### config.mk
export PLATFORM = asap7
export DESIGN_NAME = tiled_global_controller
export DESIGN_NICKNAME = d
export VERILOG_FILES = /design/src/rtl/tiled_global_controller.sv
export SDC_FILE = /design/constraint.sdc
export NUM_CORES = 1
export LEC_CHECK = 0
export BUFFER_PORTS_ARGS = -buffer_cell BUFx2_ASAP7_75t_R
export CAP_MARGIN = 10
export CELL_PAD_IN_SITES_DETAIL_PLACEMENT = 0
export CELL_PAD_IN_SITES_GLOBAL_PLACEMENT = 1
export CORE_UTILIZATION = 42
export CORNER = BC
export DETAILED_ROUTE_END_ITERATION = 8
export PLACE_DENSITY = 0.78
export SYNTH_ARGS = -nofsm -noshare
export SYNTH_HDL_FRONTEND = slang
export SYNTH_SLANG_ARGS = --single-unit
export TNS_END_PERCENT = 20
### constraint.sdc
# times in ps, capacitances in fF
create_clock -name clk -period 329 [get_ports clk]
set_clock_uncertainty 5 [all_clocks]
set_input_delay 32.9 -clock clk [delete_from_list [all_inputs] [get_ports clk]]
set_output_delay 32.9 -clock clk [all_outputs]
set_load 5 [all_outputs]
### src/rtl/tiled_global_controller.sv
// Tiled GEMM sequencer: LOAD -> COMPUTE per K tile, DRAIN per N tile, one ap_done pulse per job.
// Latency N*(K*(ARRAY_SIZE+M)+LATENCY)+1 cycles from accepted start; stream_stall pauses COMPUTE only.
module tiled_global_controller #(
    parameter int ARRAY_SIZE = 16,
    parameter int LATENCY    = 64,
    parameter int CNT_W      = 32,
    parameter int TILE_W     = 16
) (
    input  logic              clk,
    input  logic              rst,
    input  logic              ap_start,
    input  logic [CNT_W-1:0]  cfg_seq_len,
    input  logic [TILE_W-1:0] cfg_num_k_tiles,
    input  logic [TILE_W-1:0] cfg_num_n_tiles,
    input  logic              stream_stall,
    output logic              ap_done,
    output logic              ap_idle,
    output logic [2:0]        current_state_dbg,
    output logic              ctrl_weight_load_en,
    output logic [CNT_W-1:0]  ctrl_weight_row,
    output logic              ctrl_input_stream_en,
    output logic              ctrl_acc_clear,
    output logic              ctrl_drain_en,
    output logic [CNT_W-1:0]  ctrl_row_cnt,
    output logic [TILE_W-1:0] ctrl_k_idx,
    output logic [TILE_W-1:0] ctrl_n_idx
);

    typedef enum logic [2:0] {
        S_IDLE    = 3'd0,
        S_LOAD    = 3'd1,
        S_COMPUTE = 3'd2,
        S_DRAIN   = 3'd3,
        S_DONE    = 3'd4
    } state_t;

    localparam logic [CNT_W-1:0] LP_WROW_LAST  = CNT_W'(ARRAY_SIZE - 1);
    localparam logic [CNT_W-1:0] LP_DRAIN_LAST = CNT_W'(LATENCY - 1);

    state_t            r_state;
    logic [CNT_W-1:0]  r_wrow;
    logic [CNT_W-1:0]  r_row_cnt;
    logic [CNT_W-1:0]  r_drain_cnt;
    logic [CNT_W-1:0]  r_m;
    logic [TILE_W-1:0] r_k;
    logic [TILE_W-1:0] r_n;
    logic [TILE_W-1:0] r_k_idx;
    logic [TILE_W-1:0] r_n_idx;
    logic              w_stream_en;
    logic              w_zero_cfg;

    assign w_stream_en = (r_state == S_COMPUTE) && !stream_stall;
    assign w_zero_cfg  = (cfg_seq_len == '0) || (cfg_num_k_tiles == '0) || (cfg_num_n_tiles == '0);

    always_ff @(posedge clk) begin
        if (rst) begin
            r_state     <= S_IDLE;
            r_wrow      <= '0;
            r_row_cnt   <= '0;
            r_drain_cnt <= '0;
            r_m         <= '0;
            r_k         <= '0;
            r_n         <= '0;
            r_k_idx     <= '0;
            r_n_idx     <= '0;
        end else begin
            case (r_state)
                S_IDLE: begin
                    if (ap_start) begin
                        r_m         <= cfg_seq_len;
                        r_k         <= cfg_num_k_tiles;
                        r_n         <= cfg_num_n_tiles;
                        r_k_idx     <= '0;
                        r_n_idx     <= '0;
                        r_wrow      <= '0;
                        r_row_cnt   <= '0;
                        r_drain_cnt <= '0;
                        r_state     <= w_zero_cfg ? S_DONE : S_LOAD;
                    end
                end
                S_LOAD: begin
                    if (r_wrow == LP_WROW_LAST) begin
                        r_wrow    <= '0;
                        r_row_cnt <= '0;
                        r_state   <= S_COMPUTE;
                    end else begin
                        r_wrow <= r_wrow + 1'b1;
                    end
                end
                S_COMPUTE: begin
                    // r_m is nonzero here, so r_m-1 cannot wrap even at the counter maximum
                    if (!stream_stall) begin
                        if (r_row_cnt == r_m - 1'b1) begin
                            r_row_cnt <= '0;
                            if (r_k_idx == r_k - 1'b1) begin
                                r_drain_cnt <= '0;
                                r_state     <= S_DRAIN;
                            end else begin
                                r_k_idx <= r_k_idx + 1'b1;
                                r_state <= S_LOAD;
                            end
                        end else begin
                            r_row_cnt <= r_row_cnt + 1'b1;
                        end
                    end
                end
                S_DRAIN: begin
                    if (r_drain_cnt == LP_DRAIN_LAST) begin
                        r_drain_cnt <= '0;
                        if (r_n_idx == r_n - 1'b1) begin
                            r_state <= S_DONE;
                        end else begin
                            r_n_idx <= r_n_idx + 1'b1;
                            r_k_idx <= '0;
                            r_state <= S_LOAD;
                        end
                    end else begin
                        r_drain_cnt <= r_drain_cnt + 1'b1;
                    end
                end
                S_DONE: begin
                    r_k_idx <= '0;
                    r_n_idx <= '0;
                    r_state <= S_IDLE;
                end
                default: r_state <= S_IDLE;
            endcase
        end
    end

    // Everything below decodes registered state; only stream_stall reaches outputs combinationally.
    assign ap_done              = (r_state == S_DONE);
    assign ap_idle              = (r_state == S_IDLE);
    assign current_state_dbg    = r_state;
    assign ctrl_weight_load_en  = (r_state == S_LOAD);
    assign ctrl_weight_row      = r_wrow;
    assign ctrl_input_stream_en = w_stream_en;
    assign ctrl_acc_clear       = w_stream_en && (r_k_idx == '0);
    assign ctrl_drain_en        = (r_state == S_DRAIN);
    assign ctrl_row_cnt         = r_row_cnt;
    assign ctrl_k_idx           = r_k_idx;
    assign ctrl_n_idx           = r_n_idx;

endmodule

==> results of run 1 <==
through the flow:
| stage | cells | hold slack, ps | util (%) | power [mW] | TNS (ps) |
|---|---|---|---|---|---|
| after detailed placement | 1812 | 39.6 | 47.7 | 3.01 | 0 |
| after CTS | 1976 | 0.0961 | 51.7 | 3.93 | -0.876 |
| after floorplan | 1463 | 35.1 | - | 2.71 | -1.44 |
| final | 2002 | 4.79 | 52.2 | 3.97 | 0 |
| after global routing | 2002 | -0.483 | 52.2 | 4.07 | -9.11 |
| after global placement | 1812 | 39.4 | 47.7 | 3.01 | 0 |
worst max-delay path, stage by stage, from the launching register on:
cell and delay (ps):
DFFHQNx1 46, AND4x2 37, AND4x2 35, AND5x1 30, XNOR2x2 22, AND5x2 32
AND3x4 26, OAI21x1 11, OR3x1 24, BUFx6f 20, OAI22x1 14
registers in the layout (all words and copies together), names as in the netlist:
name,flops
ctrl_k_idx,16
ctrl_n_idx,16
ctrl_row_cnt,32
ctrl_weight_row,32
current_state_dbg,3
r_drain_cnt,32
r_k,16
r_m,32
r_n,16
cell families after synthesis:
| group | after synthesis | synth area share (%) |
|---|---|---|
| AOI/OAI and AO/OA | 328 | 21.3 |
| xor gates and xnor gates | 105 | 9.26 |
| buffers and inverters | 245 | 7.40 |
| DFF | 195 | 31.2 |
| and+or+nand+nor | 590 | 30.9 |
Yosys cell counts (33+ instances only):
master	number	area, um2
XNOR2x2	67	10.7
AND2x2	37	3.24
OR4x1	52	5.31
AO21x1	56	4.90
XOR2x2	34	5.45
BUFx2	79	5.76
INVx1	159	6.95
NOR2x1	42	3.67
OR3x1	101	8.84
OR2x2	65	5.69
DFFHQNx1	195	56.9
OA211x2	111	12.9
AOI21x1	33	3.85
OA21x2	42	4.29
OAI21x1	33	3.85
AND3x1	70	6.12
AND4x1	53	5.41
NAND2x1	101	8.84
routing by layer:
metal / GRT usage (%) / vias to the layer above / routed length (um)
M5: 2.40 / 2 / 112
M4: 3.54 / 127 / 406
M7: 0 / - / 0
M2: 24.3 / 8251 / 1850
M1: - / 5939 / -
M6: 0 / 0 / 0
M3: 20.1 / 809 / 2180
power by group through the flow:
stage                     registers (mW)  clock network, mW  logic (mW)
after floorplan                     1.21                  0        1.50
after global placement              1.20                  0        1.80
after detailed placement            1.20                  0        1.81
after CTS                           1.18              0.893        1.86
after global routing                1.18              0.922        1.97
final                               1.17              0.887        1.90
final timing paths:
kind                                      endpoint  slack [ps]  depth (start not counted)
worst max register to register       ctrl_k_idx[5]           4                         10
worst min-delay path            ctrl_weight_row[8]           5                          4
worst max-delay path                 ctrl_k_idx[5]           4                         10
worst min register to register     ctrl_row_cnt[7]          40                          1
timing repair:
action	in CTS	in global routing
gates resized for setup	7	8
pin swaps	0	7
setup endpoints to repair	2	70
setup buffers	0	7
hold buffers	132	19
endpoints found under the hold margin	69	19
gates cloned	0	0
final cells by class:
type / instances / share of cell area (%)
Multi-Input combinational cell: 1023 / 50.4
Clock buffer: 23 / 2.41
Clock inverter: 9 / 0.955
Tap cell: 152 / 1.99
Sequential cell: 195 / 25.5
Inverter: 159 / 3.13
Timing Repair Buffer: 441 / 15.6
==> results.cfg, run 1 <==
[floorplan]
core_area_um2 = 427
die_area_um2 = 522
num_rows = 76
ios = 173
die_height_um = 22.8
die_width_um = 22.8
start_util_pct = 42.8

[setup_path]
setup.worst_path.start = r_m[2]
start_kind = register
cp_max_fo = 14
arrival_ps = 375
required_ps = 379
critical_path_class = register to register
r2r-start = r_m[2]
cp-end-kind = register

[placement]
place_area_um2 = 203
hpwl_um = 3350
dp_slack_ps = 0.403
place_congestion = 0.575
port_buffers = 172

[synth]
syn-mean-instance-area_um2 = 0.125
yosysSeqAreaShare_pct = 31.2
ys.warnings.count = 1
synth.distinct_cells = 42
postSynth.asyncResetShare_pct = 0
ys.flop_type = DFFHQNx1
syn_nets = 1531
yosys_register_bits = 195
synth_area_um2 = 183
syn_inst = 1463

[power_and_ir_drop]
max-vdd-ir-drop_mv = 5.47
p_int_mw = 2.53
switching_power_mw = 1.43
p_leak_nw = 154
pwr-share-clk_pct = 22.4
p_comb_share_pct = 48.0
switching_share_pct = 36.1
pwr-share-seq_pct = 29.6
p_per_area_mw_per_mm2 = 17800

[drt]
routed_wl_um = 4550
dr_total_vias = 15100
wire_per_inst_um = 2.27
viasPerCell = 7.56
ant_nets = 0
drt_iter0_markers = 413
drc = 0
first_pass_iters = 5

[finish]
drive_gt1_share_pct = 46.5
layout_commonest_cell = BUFx2
multiInputGateArea_um2 = 112
n_antenna_cell = 0
num-fill-cells = 2167
regArea_um2 = 56.9
stdcell_area_um2 = 223
nNetsFinal = 1905
final_cell_mix = BUFx2 (322), DFFHQNx1 (192), INVx1 (157), OA211x2 (111), BUFx3 (106)
syn_to_final_growth_pct = 22.1

[clocking]
cts.sinks = 195
cts-root-buf = BUFx4
path_clk_slew_ps = 15
clock_path_buffers = 2
htreeDepth = 4
cts_buffers = 17
clock_latency_ps = 70
cts_tree = built

[global_routing]
gr-total-overflow = 0
grt_pass1_vias = 13800
track_usage_pct = 10.3
grt_pass1_wl_um = 6970
grt_max_degree = 60

[timing]
hold_viol_final = 0
fmax_mhz = 3080
worstMarginPinSlew_ps = 142
rsz0062_at_grt = true
period_needed_ps = 325
fin_crit_sh_pct = 98.7
slew_viol_final = 0
slew_headroom_pct = 55.6
setup_viol = 0
fin_ws_ps = 4.12

[min_path]
hold_start = ap_start
hold_class = input pin to register

[run_status]
outcome = finished, final reports clean

[run]
drv_cap = 0
(Power assumes the default switching activity.)
==> inputs of run 2 (changes only) <==
--- a/config.mk
+++ b/config.mk
@@ -9,10 +9,11 @@
 export CAP_MARGIN = 10
 export CELL_PAD_IN_SITES_DETAIL_PLACEMENT = 0
 export CELL_PAD_IN_SITES_GLOBAL_PLACEMENT = 1
-export CORE_UTILIZATION = 42
+export CORE_UTILIZATION = 45
 export CORNER = BC
+export CTS_BUF_LIST = BUFx4_ASAP7_75t_R BUFx8_ASAP7_75t_R
 export DETAILED_ROUTE_END_ITERATION = 8
-export PLACE_DENSITY = 0.78
+export PLACE_DENSITY = 0.8
 export SYNTH_ARGS = -nofsm -noshare
 export SYNTH_HDL_FRONTEND = slang
 export SYNTH_SLANG_ARGS = --single-unit
==> constraint.sdc (replaced) <==
# times in ps, capacitances in fF
create_clock -name clk -period 380 [get_ports clk]
set_clock_uncertainty 5 [all_clocks]
set_input_delay 38 -clock clk [delete_from_list [all_inputs] [get_ports clk]]
set_output_delay 38 -clock clk [all_outputs]
set_load 5 [all_outputs]
==> results.cfg, run 2 (synthesis gave the netlist of run 1 again) <==
[run_status]
outcome = finished, final reports clean

[finish]
final_cell_mix = BUFx2 (259), DFFHQNx1 (195), INVx1 (158), OA211x2 (111), OR3x1 (101)
n_antenna_cell = 0
layout_commonest_cell = BUFx2
nNetsFinal = 1752
syn_to_final_growth_pct = 13.1
drive_gt1_share_pct = 41.0
final_core_util_pct = 51.4
num-fill-cells = 2130

[power_and_ir_drop]
p_comb_share_pct = 47.7
pwr-share-seq_pct = 34.1
pwr-share-clk_pct = 18.2
switching_share_pct = 37.4
p_per_area_mw_per_mm2 = 14800
p_leak_nw = 137
p_int_mw = 1.91
max-vdd-ir-drop_mv = 4.18
switching_power_mw = 1.14

[timing]
worstMarginPinSlew_ps = 150
fmax_mhz = 2720
hold_viol_final = 0
slew_viol_final = 0
setup_viol = 0
period_needed_ps = 367
rsz0062_at_grt = false
fin_crit_sh_pct = 96.7
setup_tns_ps = 0
slew_headroom_pct = 53.0

[setup_path]
required_ps = 423
cp-end-kind = register
cp_max_fo = 14
critical_path_class = register to register
start_kind = register
arrival_ps = 410

[global_routing]
gr-total-overflow = 0
grt_pass1_wl_um = 6690
track_usage_pct = 10.6
grt_pass1_vias = 13000
grt_max_degree = 60

[clocking]
holdBufCountCts = 78
path_clk_slew_ps = 17
clock_latency_ps = 64
htreeDepth = 4
cts_tree = built
clock_path_buffers = 2
cts_buffers = 17
cts.sinks = 195
cts_setup_buffers = 0
ctsResizeCount = 0
cts-root-buf = BUFx4

[floorplan]
die_area_um2 = 490
num_rows = 74
die_height_um = 22.1
ios = 173
die_width_um = 22.1
core_area_um2 = 401
start_util_pct = 45.5

[drt]
viasPerCell = 7.81
drt_iter0_markers = 288
routed_wl_um = 4350
dr_total_vias = 14400
first_pass_iters = 4
ant_nets = 0
drc = 0
wire_per_inst_um = 2.36

[placement]
port_buffers = 172
hpwl_um = 3220
place_congestion = 0.584

[run]
drv_cap = 0

[min_path]
hold_class = input pin to register
[run 2: cell count changes in the layout (fill, tap and decap cells not counted), moves of 5 or more]
cell	previous run	this run
BUFx2	322	259
AND4x2	5	0
BUFx8	0	20
AND4x1	48	53
BUFx6f	11	2
BUFx3	106	27
BUFx10	17	0
[run 2: through the flow]
stage / hold WS, ps / worst slack (ps) / power, mW / instances / area (um2)
floorplan: 35.1 / 41.5 / 2.34 / 1463 / 183
global route: 0.0910 / 6.62 / 3.14 / 1845 / 206
finish: 3.54 / 12.6 / 3.06 / 1845 / 206
CTS: 0.156 / 19.2 / 3.05 / 1836 / 206
detailed placement: 38.1 / 19.3 / 2.50 / 1726 / 196
global placement: 38.2 / 22.9 / 2.49 / 1726 / 196
[run 2: power groups by stage]
stage                     registers (mW)  logic (mW)  clock network, mW
final                               1.04        1.46              0.555
after global routing                1.05        1.51              0.581
after CTS                           1.04        1.45              0.561
after detailed placement            1.07        1.43                  0
after global placement              1.07        1.42                  0
after floorplan                     1.05        1.29                  0
[run 2: cell type report]
type	count	area [um2]	area share [%]
well taps	148	4.32	2.09
flip-flops and latches	195	56.9	27.5
multi-input cells	1023	112	54.4
clock inverters	8	0.612	0.297
repair buffers	288	21.5	10.4
clock buffers	24	3.91	1.89
inverters	159	6.97	3.38
[run 2: final timing paths]
path / startpoint / endpoint / slack [ps] / depth (start not counted)
worst max-delay path: r_m[1] / ctrl_k_idx[9] / 13 / 10
worst min register to register: ctrl_row_cnt[2] / ctrl_row_cnt[2] / 39 / 1
worst max register to register: r_m[1] / ctrl_k_idx[9] / 13 / 10
worst min-delay path: cfg_num_n_tiles[2] / r_n[2] / 4 / 3
[run 2: layer usage]
metal  share of wire [%]  up-vias  track usage (%)  wire, um
M3                    47      815             20.7      2060
M4                   9.0      120             2.99       393
M6                     0        0                0         0
M5                   2.6        2             2.32       112
M1                     -     5634                -         -
M2                    41     7846             25.5      1780
M7                     0        -                0         0
[run 2: worst max-delay path: stages (launching register included)]
cell      delay, ps
DFFHQNx1         51
AND4x1           51
AND4x1           40
AND5x1           33
XNOR2x2          22
AND5x2           32
AND3x4           25
OAI21x1          17
OR3x1            24
BUFx3            28
OAI22x1          17
==> inputs of run 3 (changes only) <==
--- a/config.mk
+++ b/config.mk
@@ -6,9 +6,10 @@
 export NUM_CORES = 1
 export LEC_CHECK = 0
 export BUFFER_PORTS_ARGS = -buffer_cell BUFx2_ASAP7_75t_R
-export CAP_MARGIN = 10
 export CELL_PAD_IN_SITES_DETAIL_PLACEMENT = 0
 export CELL_PAD_IN_SITES_GLOBAL_PLACEMENT = 1
+export CORE_ASPECT_RATIO = 1.2
+export CORE_MARGIN = 1.5
 export CORE_UTILIZATION = 45
 export CORNER = BC
 export CTS_BUF_LIST = BUFx4_ASAP7_75t_R BUFx8_ASAP7_75t_R
==> results.cfg, run 3 (synthesis gave the netlist of run 1 again) <==
[min_path]
hold_class = input pin to register

[clocking]
cts-root-buf = BUFx8
cts_tree = built
clock_path_buffers = 2
cts.sinks = 195
htreeDepth = 4
clock_latency_ps = 52
path_clk_slew_ps = 16
cts_buffers = 17

[drt]
wire_per_inst_um = 2.45
drt_iter0_markers = 381
ant_nets = 0
dr_total_vias = 14100
wl_m2_um = 1730
wl_m4_um = 400
first_pass_iters = 4
drc = 0
routed_wl_um = 4430
wl_m3_um = 2200
viasPerCell = 7.77

[floorplan]
start_util_pct = 45.5
num_rows = 81
core_area_um2 = 402
ios = 173
die_width_um = 21.4
die_height_um = 25.1
die_area_um2 = 536

[timing]
setup_tns_ps = 0
slew_viol_final = 0
setup_viol = 0
rsz0062_at_grt = false
period_needed_ps = 357
fmax_mhz = 2800
worstMarginPinSlew_ps = 174
fin_crit_sh_pct = 94.0
hold_viol_final = 0
slew_headroom_pct = 45.6

[finish]
final_core_util_pct = 50.5
final_cell_mix = BUFx2 (207), DFFHQNx1 (195), INVx1 (158), OA211x2 (111), OR3x1 (101)
drive_gt1_share_pct = 39.1
nNetsFinal = 1701
n_antenna_cell = 0
layout_commonest_cell = BUFx2
syn_to_final_growth_pct = 11.2

[placement]
port_buffers = 172
place_congestion = 0.579
hpwl_um = 3360

[setup_path]
ff2ff_setup_slack_ps = 23
cp_max_fo = 14
start_kind = register
critical_path_class = register to register
slowest_delay_ps = 53
cp_slowest_cell = DFFHQNx1
crit_chain = AND4x1 > AND4x1 > XNOR2x2 > AND5x1 > AND5x1 > AND3x4 > OAI21x1 > OR3x1 > BUFx3 > OAI22x1
required_ps = 413
arrival_ps = 390
cp-end-kind = register

[global_routing]
track_usage_pct = 9.75
grt_pass1_wl_um = 6770
gr-total-overflow = 0
grt_max_degree = 66
grt_pass1_vias = 12900

[power_and_ir_drop]
max-vdd-ir-drop_mv = 4.48
p_leak_nw = 134
finalPower_mw = 3.03
p_per_area_mw_per_mm2 = 14900

[run_status]
outcome = finished, final reports clean

[run]
drv_cap = 0
## run 3: cell types whose count changed in the layout (fill, tap and decap cells not counted), moves of 2 or more
cell / delta
BUFx2: -52
INVx4: +3
BUFx4: -2
BUFx8: -2
## run 3: power by group
| group | switching [mW] | total, mW | internal (mW) |
|---|---|---|---|
| registers | 0.126 | 1.04 | 0.917 |
| logic | 0.736 | 1.45 | 0.714 |
| clock network | 0.293 | 0.538 | 0.245 |
## run 3: critical path, delay by kind of cell, from the launching register on
family / cells / cell delay [ps]
AND/OR/NAND/NOR: 6 / 191
flip-flops: 1 / 53
AO/OA/AOI/OAI: 2 / 34
buffers and inverters: 1 / 26
XOR/XNOR: 1 / 26
## run 3: timing repair
| action | 4_1_cts | 5_1_grt |
|---|---|---|
| setup buffers | 0 | 0 |
| endpoints found under the hold margin | 36 | 0 |
| gates resized for setup | 0 | 0 |
| hold buffers | 35 | 0 |
## run 3: cell type report
| cell class | instances | area, um2 |
|---|---|---|
| clock inverter | 12 | 1.01 |
| tap | 162 | 4.72 |
| multi-input combinational | 1023 | 112 |
| inverter | 159 | 6.97 |
| clock buffer | 20 | 3.35 |
| timing repair buffer | 237 | 17.8 |
| fill | 2154 | 199 |
| sequential | 195 | 56.9 |
## run 3: through the flow
step | instances | setup slack, ps | hold slack (ps) | area (um2)
2_1_floorplan | 1463 | 41.5 | 35.1 | 183
3_3_place_gp | 1741 | 25.9 | 37.4 | 196
3_5_place_dp | 1741 | 23.2 | 37.8 | 196
4_1_cts | 1808 | 25.1 | 0.00248 | 203
5_1_grt | 1808 | 12.9 | 0.0440 | 203
6_report | 1808 | 22.7 | 3.14 | 203
## run 3: routing by layer
layer | vias up | part of all wire (%) | GRT usage, %
M4 | 109 | 9.0 | 2.64
M6 | 0 | 0 | 0
M5 | 0 | 2.3 | 2.09
M7 | - | 0 | 0
M2 | 7686 | 39 | 22.2
M3 | 731 | 50 | 20.3
M1 | 5531 | - | -
## run 3: worst paths after layout
kind              cells after the start             from         endpoint
setup / recovery                     10           r_m[4]   ctrl_k_idx[13]
hold / removal                        2  cfg_seq_len[28]          r_m[28]
setup reg to reg                     10           r_m[4]   ctrl_k_idx[13]
hold reg to reg                       1  ctrl_row_cnt[2]  ctrl_row_cnt[2]
